===== config.mk =====
export PLATFORM = ihp-sg13g2
export DESIGN_NAME = mem_port_arbiter
export DESIGN_NICKNAME = d
export VERILOG_FILES = /design/src/rtl/mem_port_arbiter.sv
export SDC_FILE = /design/constraint.sdc
export NUM_CORES = 1
export LEC_CHECK = 0
export ABC_CLOCK_PERIOD_IN_PS = 2650
export CAP_MARGIN = 20
export CORE_MARGIN = 20
export CORE_UTILIZATION = 45
export DETAILED_ROUTE_END_ITERATION = 10
export DONT_BUFFER_PORTS = 1
export PLACE_DENSITY = 0.62
export SLEW_MARGIN = 20
export SYNTH_ARGS = -nofsm -noshare
export SYNTH_HDL_FRONTEND = slang
export SYNTH_SLANG_ARGS = --single-unit

===== constraint.sdc =====
create_clock -name clk -period 2.65 [get_ports clk]
set_input_delay 0.265 -clock clk [delete_from_list [all_inputs] [get_ports clk]]
set_output_delay 0.265 -clock clk [all_outputs]
set_load 0.05 [all_outputs]

===== src/rtl/mem_port_arbiter.sv =====
// -----------------------------------------------------------------------------
// mem_port_arbiter
//
// Round-robin arbiter and access sequencer for one shared 32-bit memory port
// used by four requesters. The winner index drives the select of an external
// 4-to-1 datapath mux, so the winner's address and write data reach memory.
// The block issues the read or write strobe, waits for the memory acknowledge
// and returns a one-cycle completion pulse to the requester. A watchdog aborts
// any access that is never acknowledged.
//
// Handshake: a requester raises req[i] (with write_req[i] giving the access
// type) and holds it until it sees done[i]. The request is consumed at the
// grant edge; later changes to req/write_req do not affect the access. done[i]
// is a single-cycle pulse; error is high in the same cycle when the watchdog
// ended the access instead of mem_ack.
//
// Parameters:
//   TIMEOUT    max ACCESS cycles without mem_ack before abort (0 = no watchdog)
//
// Ports:
//   clk        clock, rising edge
//   reset      asynchronous, active-low reset
//   req        per-requester request
//   write_req  per-requester access type (1 = write), sampled at grant
//   mem_ack    memory completion, sampled only during ACCESS
//   mux_sel    granted requester index (datapath mux select)
//   grant      one-hot grant, zero when no grant is held
//   mem_read   read strobe to memory
//   mem_write  write strobe to memory
//   done       one-cycle completion pulse per requester
//   error      one-cycle watchdog-abort flag, coincident with done
//   busy       high during ACCESS and RESP
//   dbg_state  current FSM state (IDLE=0, ACCESS=1, RESP=2)
//
// All outputs are registered; no input reaches an output combinationally.
// -----------------------------------------------------------------------------
module mem_port_arbiter #(
    parameter int TIMEOUT = 16
) (
    input  logic       clk,
    input  logic       reset,
    input  logic [3:0] req,
    input  logic [3:0] write_req,
    input  logic       mem_ack,
    output logic [1:0] mux_sel,
    output logic [3:0] grant,
    output logic       mem_read,
    output logic       mem_write,
    output logic [3:0] done,
    output logic       error,
    output logic       busy,
    output logic [1:0] dbg_state
);

    localparam int CW = (TIMEOUT > 0) ? $clog2(TIMEOUT + 1) : 1;
    localparam logic [CW-1:0] CNT_LAST = CW'((TIMEOUT > 0) ? TIMEOUT - 1 : 0);

    typedef enum logic [1:0] {
        S_IDLE   = 2'd0,
        S_ACCESS = 2'd1,
        S_RESP   = 2'd2
    } state_t;

    state_t        state_q, state_d;
    logic [1:0]    last_q, last_d;
    logic          wr_q, wr_d;
    logic [CW-1:0] cnt_q, cnt_d;

    logic [1:0]    mux_sel_d;
    logic [3:0]    grant_d;
    logic          mem_read_d, mem_write_d;
    logic [3:0]    done_d;
    logic          error_d, busy_d;

    logic [1:0]    win_idx;
    logic          timeout_hit;

    assign dbg_state = state_q;

    // Watchdog fires on the edge that ends the TIMEOUT-th ACCESS cycle.
    assign timeout_hit = (TIMEOUT != 0) && (cnt_q == CNT_LAST);

    // Round-robin search starting just after the last winner. Scanning the
    // candidates from farthest to nearest lets the nearest set request win.
    always_comb begin : pick_winner
        logic [1:0] cand;
        cand    = 2'd0;
        win_idx = 2'd0;
        for (int i = 3; i >= 0; i--) begin
            cand = last_q + 2'(i + 1);
            if (req[cand]) begin
                win_idx = cand;
            end
        end
    end

    always_comb begin
        state_d     = state_q;
        last_d      = last_q;
        wr_d        = wr_q;
        cnt_d       = cnt_q;
        mux_sel_d   = mux_sel;
        grant_d     = grant;
        mem_read_d  = mem_read;
        mem_write_d = mem_write;
        busy_d      = busy;
        done_d      = 4'b0000;
        error_d     = 1'b0;

        case (state_q)
            S_IDLE: begin
                grant_d     = 4'b0000;
                mem_read_d  = 1'b0;
                mem_write_d = 1'b0;
                busy_d      = 1'b0;
                if (|req) begin
                    state_d     = S_ACCESS;
                    last_d      = win_idx;
                    mux_sel_d   = win_idx;
                    grant_d     = 4'b0001 << win_idx;
                    wr_d        = write_req[win_idx];
                    cnt_d       = '0;
                    mem_read_d  = ~write_req[win_idx];
                    mem_write_d = write_req[win_idx];
                    busy_d      = 1'b1;
                end
            end

            S_ACCESS: begin
                // mem_ack takes priority over a simultaneous timeout.
                if (mem_ack || timeout_hit) begin
                    state_d     = S_RESP;
                    mem_read_d  = 1'b0;
                    mem_write_d = 1'b0;
                    done_d      = 4'b0001 << last_q;
                    error_d     = ~mem_ack;
                end else begin
                    cnt_d       = cnt_q + CW'(1);
                    mem_read_d  = ~wr_q;
                    mem_write_d = wr_q;
                end
            end

            S_RESP: begin
                state_d     = S_IDLE;
                grant_d     = 4'b0000;
                mem_read_d  = 1'b0;
                mem_write_d = 1'b0;
                busy_d      = 1'b0;
            end

            default: begin
                state_d     = S_IDLE;
                grant_d     = 4'b0000;
                mem_read_d  = 1'b0;
                mem_write_d = 1'b0;
                busy_d      = 1'b0;
            end
        endcase
    end

    always_ff @(posedge clk or negedge reset) begin
        if (!reset) begin
            state_q   <= S_IDLE;
            last_q    <= 2'b11;
            wr_q      <= 1'b0;
            cnt_q     <= '0;
            mux_sel   <= 2'b00;
            grant     <= 4'b0000;
            mem_read  <= 1'b0;
            mem_write <= 1'b0;
            done      <= 4'b0000;
            error     <= 1'b0;
            busy      <= 1'b0;
        end else begin
            state_q   <= state_d;
            last_q    <= last_d;
            wr_q      <= wr_d;
            cnt_q     <= cnt_d;
            mux_sel   <= mux_sel_d;
            grant     <= grant_d;
            mem_read  <= mem_read_d;
            mem_write <= mem_write_d;
            done      <= done_d;
            error     <= error_d;
            busy      <= busy_d;
        end
    end

endmodule


==> results.tsv, run 1 <==
stage	metric	value	unit
global_routing	vias in the first global route	894	
timing	fmax	796.5	MHz
global_routing	GR Overflow Total	0	
logic_synthesis	Synth top area share	0.5356	
timing	Setup TNS	0	ns
timing	clk_skew	0.005427	ns
setup_path	crit path DAT	1.33	ns
clocking	# resized after CTS	0	
logic_synthesis	syn avg cell area	18.14	µm²
logic_synthesis	Syn Nets	132	
floorplanning	num rows	17	
floorplanning	die area	12070	µm²
setup_path	CP Capture Type	flop	
setup_path	crit-path max FO	7	
clocking	CTS tree	built	
timing	final setup vio count	0	
hold_path	hold crit path type	in2reg	
logic_synthesis	sequential area share after synthesis	0.5356	
setup_path	startpoint types	flop	
job	# Max-Cap Violations	0	
place	Routability Congestion	0.4873	
logic_synthesis	ranking of synthesized cells by area	dfrbpq_1 (54%), o21ai_1 (4.5%), buf_8 (4.3%)	
clocking	hold_buf cts	0	
timing	Fin. Hold Viols	0	
logic_synthesis	Synth area leader	dfrbpq_1	
floorplanning	Initial Utilization	0.4909	
global_routing	first-pass GRT wire length	5853	µm
routing	routed via count	896	
place	area post-placement	2130	µm²
floorplanning	Boundary Pins	27	
finish	fin nets	140	
setup_path	Worst Setup Path Type	reg2reg	
routing	vias per cell	7.055	
clocking	Skew-Pair Late Insertion Delay	0.19	ns
clocking	Clock Sinks	24	
pwr	LEAKAGE	151.0	nW
clocking	CTS Buf Count	5	
timing	Worst-Margin Slew	0.3477	ns
finish	fillers	257	
clocking	CTS H-tree depth	2	
logic_synthesis	Ys Warns	1	
floorplanning	Tapcells	0	
finish	share of layout cells above drive strength 1	0.08661	
timing	Final min period	1.256	ns
routing	DRT iter0 DRCs	73	
finish	Non-Filler Instances	127	
floorplanning	Die Span X	109.8	µm
finish	Area growth syn-to-layout	0.3305	%
timing	max-fanout violation count	0	
routing	Routed WL per cell	28.73	µm
logic_synthesis	#FFs+latches synth	24	
timing	Slew HR	0.8613	
clocking	post-CTS setup repair buffer count	0	
clocking	Max clock buf depth	2	
routing	Routed WL	3649	µm
logic_synthesis	post-synth cell types	29	
finish	fin area	2203	µm²
logic_synthesis	Post-Syn Instances	121	
status	outcome	complete, no violations	
timing	Final Max Slew Viols	0	
logic_synthesis	cell area after synthesis	2195	µm²
setup_path	Req. time, crit path	2.72	ns
finish	commonest non-fill, non-tap cells in the layout	dfrbpq_1 (24), nand2_1 (12), o21ai_1 (11)	
routing	Pre-antenna DRT Iters	4	
global_routing	largest net degree at the start of global routing	25	
global_routing	Global Route Usage Sum	0.04513	
place	dpl ws	1.344	ns
place	PortBufs	0	
place	# placed instances	122	
global_routing	initial antenna violation count	0	
timing	Final period util	0.4738	
finish	commonest non-fill, non-tap cell in the layout	dfrbpq_1	
pwr	maximum VDD drop	4.722	mV
floorplanning	core area	4473	µm²
routing	Routed Antenna Nets	0	
floorplanning	Die H	109.8	µm
clocking	Clk Tree Root Cell	buf_4	
clocking	clock slew at reported path FFs	0.04	ns
timing	PnR worst setup slack	1.394	ns
routing	DRC viols	0	
place	dpl hpwl	2829	µm
pwr	power density over the cells	580.9	nW/µm²
timing	RSZ-0062 raised after global routing	false	
finish	ant diodes	0	
-- cell families (layout without fill, tap and decap cells) --
kind of cell | after synthesis | after routing | synth area share
AOI/OAI and AO/OA | 29 | 29 | 0.1396
buffers and inverters | 9 | 15 | 0.05951
DFF | 24 | 24 | 0.5356
muxes | 2 | 2 | 0.01736
and+or+nand+nor | 57 | 57 | 0.2479
-- stage by stage --
step | power (mW) | util | hold WS [ns]
3_3_place_gp | 1.138 | 0.4763 | 0.2688
4_1_cts | 1.288 | 0.4925 | 0.1211
6_report | 1.279 | 0.4925 | 0.1249
3_5_place_dp | 1.147 | 0.4763 | 0.2718
5_1_grt | 1.347 | 0.4925 | 0.1131
2_1_floorplan | 1.117 | - | 0.2545
-- worst max-delay path, cell delays in order, from the launching register on --
cell and delay (ns):
dfrbpq_1 0.22, mux2_2 0.20, a22oi_1 0.09, o21ai_1 0.14, buf_1 0.16, and4_1 0.12, or4_1 0.20
-- power breakdown --
group / internal [mW] / switching (mW) / total (mW)
Combinational: 0.121 / 0.181 / 0.302
Sequential: 0.659 / 0.177 / 0.835
Clock: 0.0695 / 0.0725 / 0.142
-- worst paths after layout --
check	slack, ns	to	from	cells after the start
worst min-delay path	0.12	error$_DFF_PN0_	mem_ack	1
worst max register to register	1.39	mem_write$_DFF_PN0_	last_q[1]$_DFFE_PN1P_	6
worst max-delay path	1.39	mem_write$_DFF_PN0_	last_q[1]$_DFFE_PN1P_	6
min in group asynchronous	0.17	mux_sel[0]$_DFFE_PN0P_	reset	0
max in group asynchronous	2.46	done[2]$_DFF_PN0_	reset	0
worst min register to register	0.28	cnt_q[4]$_DFFE_PN0P_	cnt_q[4]$_DFFE_PN0P_	1
-- sequential cells by signal (all words and copies together), names as in the netlist --
| name | flops |
|---|---|
| cnt_q | 5 |
| done | 4 |
| grant | 4 |
| dbg_state | 2 |
| last_q | 2 |
| mux_sel | 2 |
| busy | 1 |
| error | 1 |
| mem_read | 1 |
| mem_write | 1 |
| wr_q | 1 |
-- routing by layer --
metal	global-route usage	routed length (µm)
Metal2	0.1062	1814
Metal5	0	0
Metal4	0	36
Metal3	0.07770	1798
-- cell type report --
type	count	area, µm²	area share
Clock buffer	5	72.58	0.03295
Multi-Input combinational cell	88	889.1	0.4036
Sequential cell	24	1176	0.5338
Inverter	4	21.77	0.009885
Timing Repair Buffer	6	43.55	0.01977
-- Yosys cell counts, drive strengths merged --
library cell and instances:
dfrbpq 24, nand2 12, o21ai 11, nor2 10, a21oi 8, a21o 5, buf 5, inv 4
nor2b 4, nor3 4, a221oi 3, and2 3, nand2b 3, nand3 3, nand4 3, nor4 3
a22oi 2, and3 2, and4 2, mux2 2, nand3b 2, or2 2, or3 2, or4 2
(Power assumes the default switching activity.)
==> inputs of run 2 (changes only) <==
- ABC_CLOCK_PERIOD_IN_PS: 2650 -> 1090
- PLACE_DENSITY: 0.62 -> 0.64
- clock period: 2.65 -> 1.09 ns (I/O delays scaled with it)
==> run 2 against run 1 <==
Against the previous run:
- the run now ends with setup timing unresolved
- wire length grew 3.7%
- hold slack lost 0.11 ns
- die area did not move
- non-clock buffer count increased by 16
- register-to-register slack lost 1.4 ns
- global-route usage is essentially flat
- worst setup slack got worse by 1.4 ns
- sequential share of layout area down 3.5 points
- critical path depth decreased by 1
- critical path type unchanged
- largest power group unchanged
==> results.tsv, run 2 (synthesized netlist as in run 1, its figures left out) <==
stage	metric	value	unit	change
finish	Area growth syn-to-layout	7.438	%	
timing	Final Max Slew Viols	0		unchanged
setup_path	FF-to-FF Start	last_q[1]$_DFFE_PN1P_		
finish	commonest non-fill, non-tap cells in the layout	dfrbpq_1 (23), buf_1 (18), nand2_1 (11), o21ai_1 (11), nor2_1 (10)		
finish	max reg flops	5		unchanged
floorplanning	Boundary Pins	27		unchanged
finish	commonest non-fill, non-tap cell in the layout	dfrbpq_1		
place	dpl hpwl	2869	µm	+1.4%
timing	Final period util	1.025		+0.5515
routing	routed via count	945		+5.5%
routing	Pre-antenna DRT Iters	4		unchanged
routing	vias per cell	6.608		-6.3%
timing	max-fanout violation count	0		unchanged
setup_path	R2R cell count	5		-1
setup_path	CP max stage cell	dfrbpq_2		
pwr	switching power	1.073	mW	+150%
timing	Final min period	1.118	ns	-0.1380 ns
clocking	CTS tree	built		
finish	ant diodes	0		unchanged
clocking	clock slew at reported path FFs	0.05	ns	about the same
setup_path	crit path DAT	1.19	ns	-0.14 ns
clocking	Skew-Pair Late Insertion Delay	0.19	ns	about the same
floorplanning	Tapcells	0		unchanged
place	area post-placement	2205	µm²	+3.5%
finish	top flop regs	cnt_q (5), done (4), grant (4)		
global_routing	largest net degree at the start of global routing	25		unchanged
finish	Reg with most FFs	cnt_q		
timing	Setup TNS	-0.02774	ns	-0.02774 ns
setup_path	Worst Setup Path Type	reg2reg		
global_routing	initial antenna violation count	0		unchanged
setup_path	CP Capture Type	flop		
pwr	Comb pwr share	0.269		+0.033
floorplanning	Die H	109.8	µm	unchanged
timing	Worst-Margin Slew	0.2744	ns	-0.07332 ns
setup_path	crit-path max cell delay	0.23	ns	about the same
clocking	Max clock buf depth	2		unchanged
job	# Max-Cap Violations	0		unchanged
pwr	proportion of power drawn by the clock network	0.107		-0.004
floorplanning	num rows	17		unchanged
pwr	maximum VDD drop	16.66	mV	+250%
routing	DRT iter0 DRCs	36		-51%
floorplanning	die area	12070	µm²	unchanged
floorplanning	core area	4473	µm²	unchanged
place	PortBufs	0		unchanged
timing	Slew HR	0.8906		+0.02924
timing	PnR worst setup slack	-0.02758	ns	-1.422 ns
setup_path	Critical Path Start	last_q[1]$_DFFE_PN1P_		
clocking	Clock Sinks	24		unchanged
timing	Fin. Hold Viols	0		unchanged
finish	share of layout cells above drive strength 1	0.1189		+0.03227
setup_path	startpoint types	flop		
pwr	Flop pwr share	0.624		-0.029
floorplanning	Initial Utilization	0.4909		unchanged
timing	RSZ-0062 raised after global routing	true		
pwr	power density over the cells	1374	nW/µm²	+140%
timing	clk_skew	0.005519	ns	+0.00009172 ns
clocking	CTS H-tree depth	2		unchanged
floorplanning	Die Span X	109.8	µm	unchanged
place	Routability Congestion	0.4947		+1.5%
routing	DRC viols	0		unchanged
status	failing checks	setup timing		
finish	fin nets	156		+11%
timing	final setup vio count	2		+2
setup_path	flop2flop setup slack	-0.03	ns	-1.42 ns
routing	Routed Antenna Nets	0		unchanged
routing	Routed WL per cell	26.47	µm	-7.9%
global_routing	vias in the first global route	958		+7.2%
finish	fin area	2359	µm²	+7.1%
clocking	Clk Tree Root Cell	buf_4		
global_routing	first-pass GRT wire length	5947	µm	+1.6%
pwr	internal power	2.167	mW	+160%
pwr	LEAKAGE	140.6	nW	-6.9%
global_routing	GR Overflow Total	0		unchanged
pwr	Pwr Total	3.241	mW	+150%
setup_path	Req. time, crit path	1.16	ns	-1.56 ns
setup_path	crit-path max FO	6		-1
timing	fmax	894.8	MHz	+12%
hold_path	hold crit path type	in2async		
status	outcome	finished, violations left		
setup_path	Reg-to-Reg End	wr_q$_DFFE_PN0P_		
global_routing	Global Route Usage Sum	0.04471		-0.0004242
timing	worst hold slack	0.01423	ns	-0.1107 ns
finish	Core Util, Final	0.5274		+0.03489
setup_path	crit-path cells	nand2_1 > a21o_1 > a221oi_1 > nand4_1 > and4_1		
pwr	sw frac	0.3312		-0.004755
routing	Routed WL	3785	µm	+3.7%
clocking	CTS Buf Count	5		unchanged
## run 2: critical path, delay by kind of cell, from the launching register on
family | cells | cell delay (ns)
and+or+nand+nor | 3 | 0.44
AOI/OAI and AO/OA | 2 | 0.34
DFF | 1 | 0.23
## run 2: per-stage QoR
step,instances,setup slack [ns]
floorplan,121,0.01245
global placement,132,0.005149
detailed placement,132,-0.03941
CTS,140,0.002337
global route,143,-0.1090
finish,143,-0.02758
## run 2: area by class of cell
class / count / area (µm²)
sequential: 24 / 1178
inverter: 4 / 21.77
multi-input combinational: 88 / 898.1
fill: 259 / 2114
timing repair buffer: 22 / 188.7
clock buffer: 5 / 72.58
## run 2: repair_timing
| action | 4_1_cts | 5_1_grt |
|---|---|---|
| hold buffers | 1 | 0 |
| pin swaps | 4 | 8 |
| gates resized for setup | 3 | 3 |
| cloned | 0 | 0 |
| setup buffers | 2 | 3 |
| setup endpoints to repair | 7 | 11 |
| endpoints found under the hold margin | 1 | 0 |
## run 2: power groups by stage
stage	logic (mW)	registers, mW	clock network (mW)
final	0.872	2.02	0.347
after global routing	0.975	2.05	0.384
after CTS	0.828	2.03	0.354
after detailed placement	0.803	2.04	0
after global placement	0.785	2.04	0
after floorplan	0.690	2.03	0
## run 2: per-layer routing
metal,vias to the layer above,routed length [µm],track usage
Metal4,0,49,0
Metal5,-,0,0
Metal3,13,1820,0.07858
Metal2,435,1915,0.1031
Metal1,497,-,-
## run 2: how the worst max path moves through the flow
stage,end
after floorplan,cnt_q[2]$_DFFE_PN0P_
after global placement,mem_write$_DFF_PN0_
after global routing,wr_q$_DFFE_PN0P_
final,wr_q$_DFFE_PN0P_
after CTS,grant[2]$_DFFE_PN0N_
after detailed placement,grant[2]$_DFFE_PN0N_
==> inputs of run 3 (changes only) <==
- CORE_UTILIZATION: 45 -> 55
- GPL_TIMING_DRIVEN: unset -> 0
- PLACE_DENSITY: 0.64 -> 0.77
==> run 3 against run 2 <==
Against the previous run:
- the flow finishes with violations (fanout limit, setup timing)
- core utilization grew 20 points
- final cell count grew 16%
- clock power shrank 24%
- via count grew 15%
- flip-flop and latch count is the same
- critical endpoint is now mem_write$_DFF_PN0_
- largest cell class unchanged
- largest power group unchanged
==> results.tsv, run 3 (synthesized netlist as in run 1, its figures left out) <==
stage	metric	value	unit	change
timing	clk_skew	0.01546	ns	+0.009938 ns
floorplanning	num rows	16		-1
finish	Core Util, Final	0.7319		+0.2045
setup_path	R2R cell count	7		+2
setup_path	Reg-to-Reg End	mem_write$_DFF_PN0_		
global_routing	first-pass GRT wire length	6552	µm	+10%
timing	Fin. Hold Viols	0		unchanged
timing	worst hold slack	0.05902	ns	+0.04479 ns
place	dpl hpwl	2873	µm	+0.12%
setup_path	crit path DAT	1.25	ns	+0.06 ns
job	# Max-Cap Violations	0		unchanged
setup_path	Critical Path Start	last_q[1]$_DFFE_PN1P_		
setup_path	crit-path max cell delay	0.22	ns	about the same
finish	ant diodes	0		unchanged
setup_path	FF-to-FF Start	last_q[1]$_DFFE_PN1P_		
hold_path	Hold Path Sink	cnt_q[1]$_DFFE_PN0P_		
finish	max reg flops	5		unchanged
routing	Routed WL	4460	µm	+18%
pwr	LEAKAGE	86.94	nW	-38%
clocking	Clk Tree Root Cell	buf_2		
place	area post-placement	2239	µm²	+1.6%
setup_path	crit-path cells	buf_8 > buf_16 > nand2_2 > a21o_1 > a221oi_1 > a221oi_1 > or4_1		
clocking	CTS tree	built		
floorplanning	Die Span X	103.2	µm	-6.1%
pwr	maximum VDD drop	10.79	mV	-35%
timing	max-fanout violation count	1		+1
routing	routed via count	1090		+15%
finish	fin area	2783	µm²	+18%
timing	Slew HR	0.8342		-0.05634
clocking	clock slew at reported path FFs	0.08	ns	+0.03 ns
place	# placed instances	127		-3.8%
global_routing	Global Route Usage Sum	0.05765		+0.01294
routing	DRC viols	0		unchanged
timing	final setup vio count	6		+4
timing	fmax	853.7	MHz	-4.6%
hold_path	hold crit path type	in2reg		
hold_path	Worst Hold Path Cells	3		
clocking	Clock Sinks	24		unchanged
timing	Final Max Slew Viols	0		unchanged
finish	fin nets	179		+15%
floorplanning	die area	10650	µm²	-12%
routing	Routed Antenna Nets	0		unchanged
place	PortBufs	0		unchanged
floorplanning	core area	3803	µm²	-15%
pwr	power density over the cells	1361	nW/µm²	-0.95%
timing	Final period util	1.075		+0.04939
timing	PnR worst setup slack	-0.08142	ns	-0.05383 ns
finish	Non-Filler Instances	166		+16%
floorplanning	Initial Utilization	0.5773		+0.08642
hold_path	Hold Startpoint	mem_ack		
setup_path	flop2flop setup slack	-0.08	ns	-0.05 ns
floorplanning	Die H	103.2	µm	-6.1%
clocking	CTS Buf Count	5		unchanged
routing	DRT iter0 DRCs	131		+260%
setup_path	Req. time, crit path	1.17	ns	about the same
timing	Setup TNS	-0.2608	ns	-0.2331 ns
setup_path	CP Capture Type	flop		
routing	Pre-antenna DRT Iters	4		unchanged
timing	RSZ-0062 raised after global routing	true		
floorplanning	Tapcells	0		unchanged
finish	Reg with most FFs	cnt_q		
finish	commonest non-fill, non-tap cells in the layout	buf_1 (24), dfrbpq_1 (21), o21ai_1 (11)		
floorplanning	Boundary Pins	27		unchanged
timing	Worst-Margin Slew	0.4157	ns	+0.1413 ns
status	failing checks	fanout limit, setup timing		
global_routing	GR Overflow Total	0		unchanged
global_routing	vias in the first global route	986		+2.9%
timing	Final min period	1.171	ns	+0.05383 ns
routing	Routed WL per cell	26.87	µm	+1.5%
clocking	Skew-Pair Late Insertion Delay	0.21	ns	+0.02 ns
pwr	Pwr Total	3.788	mW	+17%
clocking	Max clock buf depth	2		unchanged
global_routing	largest net degree at the start of global routing	23		-8.0%
setup_path	Worst Setup Path Type	reg2reg		
global_routing	initial antenna violation count	0		unchanged
finish	Area growth syn-to-layout	26.78	%	
status	outcome	finished, violations left		
finish	fillers	156		-40%
setup_path	startpoint types	flop		
setup_path	crit-path max FO	5		-1
finish	share of layout cells above drive strength 1	0.2530		+0.1341
finish	top flop regs	cnt_q (5), done (4), grant (4)		
routing	vias per cell	6.566		-0.64%
finish	commonest non-fill, non-tap cell in the layout	buf_1		
clocking	CTS H-tree depth	2		unchanged
place	Routability Congestion	0.4847		-2.0%
setup_path	CP max stage cell	dfrbpq_2		
place	dpl ws	-0.3454	ns	-0.3060 ns
setup_path	Crit path top cell by count	a221oi_1		
==> run 3: changes by cell type in the layout (fill, tap and decap cells not counted), sizes merged <==
| cell | previous run | this run |
|---|---|---|
| dlygate4sd3 | 1 | 4 |
| buf | 26 | 46 |
==> run 3: critical path, delay by kind of cell, from the launching register on <==
kind | cells | cell delay (ns)
AND/OR/NAND/NOR | 2 | 0.27
buffers and inverters | 2 | 0.15
AO/OA/AOI/OAI | 3 | 0.40
flip-flops | 1 | 0.22
==> run 3: per-layer routing <==
layer	part of all wire	global-route usage	wire length, µm
Metal2	0.53	0.1545	2356
Metal3	0.42	0.08483	1873
Metal4	0.052	0.0009195	230
Metal5	0	0	0
==> run 3: cell type report <==
class	count	area [µm²]	area share
Clock buffer	5	45.36	0.01630
Timing Repair Buffer	43	546.1	0.1962
Inverter	4	21.77	0.007823
Sequential cell	24	1181	0.4244
Multi-Input combinational cell	88	941.7	0.3383
Buffer	2	47.17	0.01695
==> run 3: worst max path at each step <==
stage	end	slack, ns	depth (start not counted)
2_1_floorplan	cnt_q[2]$_DFFE_PN0P_	0.01	5
3_3_place_gp	cnt_q[3]$_DFFE_PN0P_	-0.15	5
3_5_place_dp	mem_write$_DFF_PN0_	-0.35	9
4_1_cts	mem_write$_DFF_PN0_	-0.05	8
5_1_grt	wr_q$_DFFE_PN0P_	-0.16	8
6_report	mem_write$_DFF_PN0_	-0.08	7
==> run 3: power by group <==
part / switching (mW) / internal, mW / total (mW)
logic: 0.619 / 0.845 / 1.46
clock network: 0.173 / 0.0919 / 0.264
registers: 0.457 / 1.60 / 2.06
==> run 3: repair_timing <==
item	4_1_cts	5_1_grt
hold buffers	2	2
pin swaps	13	20
gates resized for setup	30	11
endpoints found under the setup margin	24	11
setup buffers	18	18
hold endpoints to repair	4	15
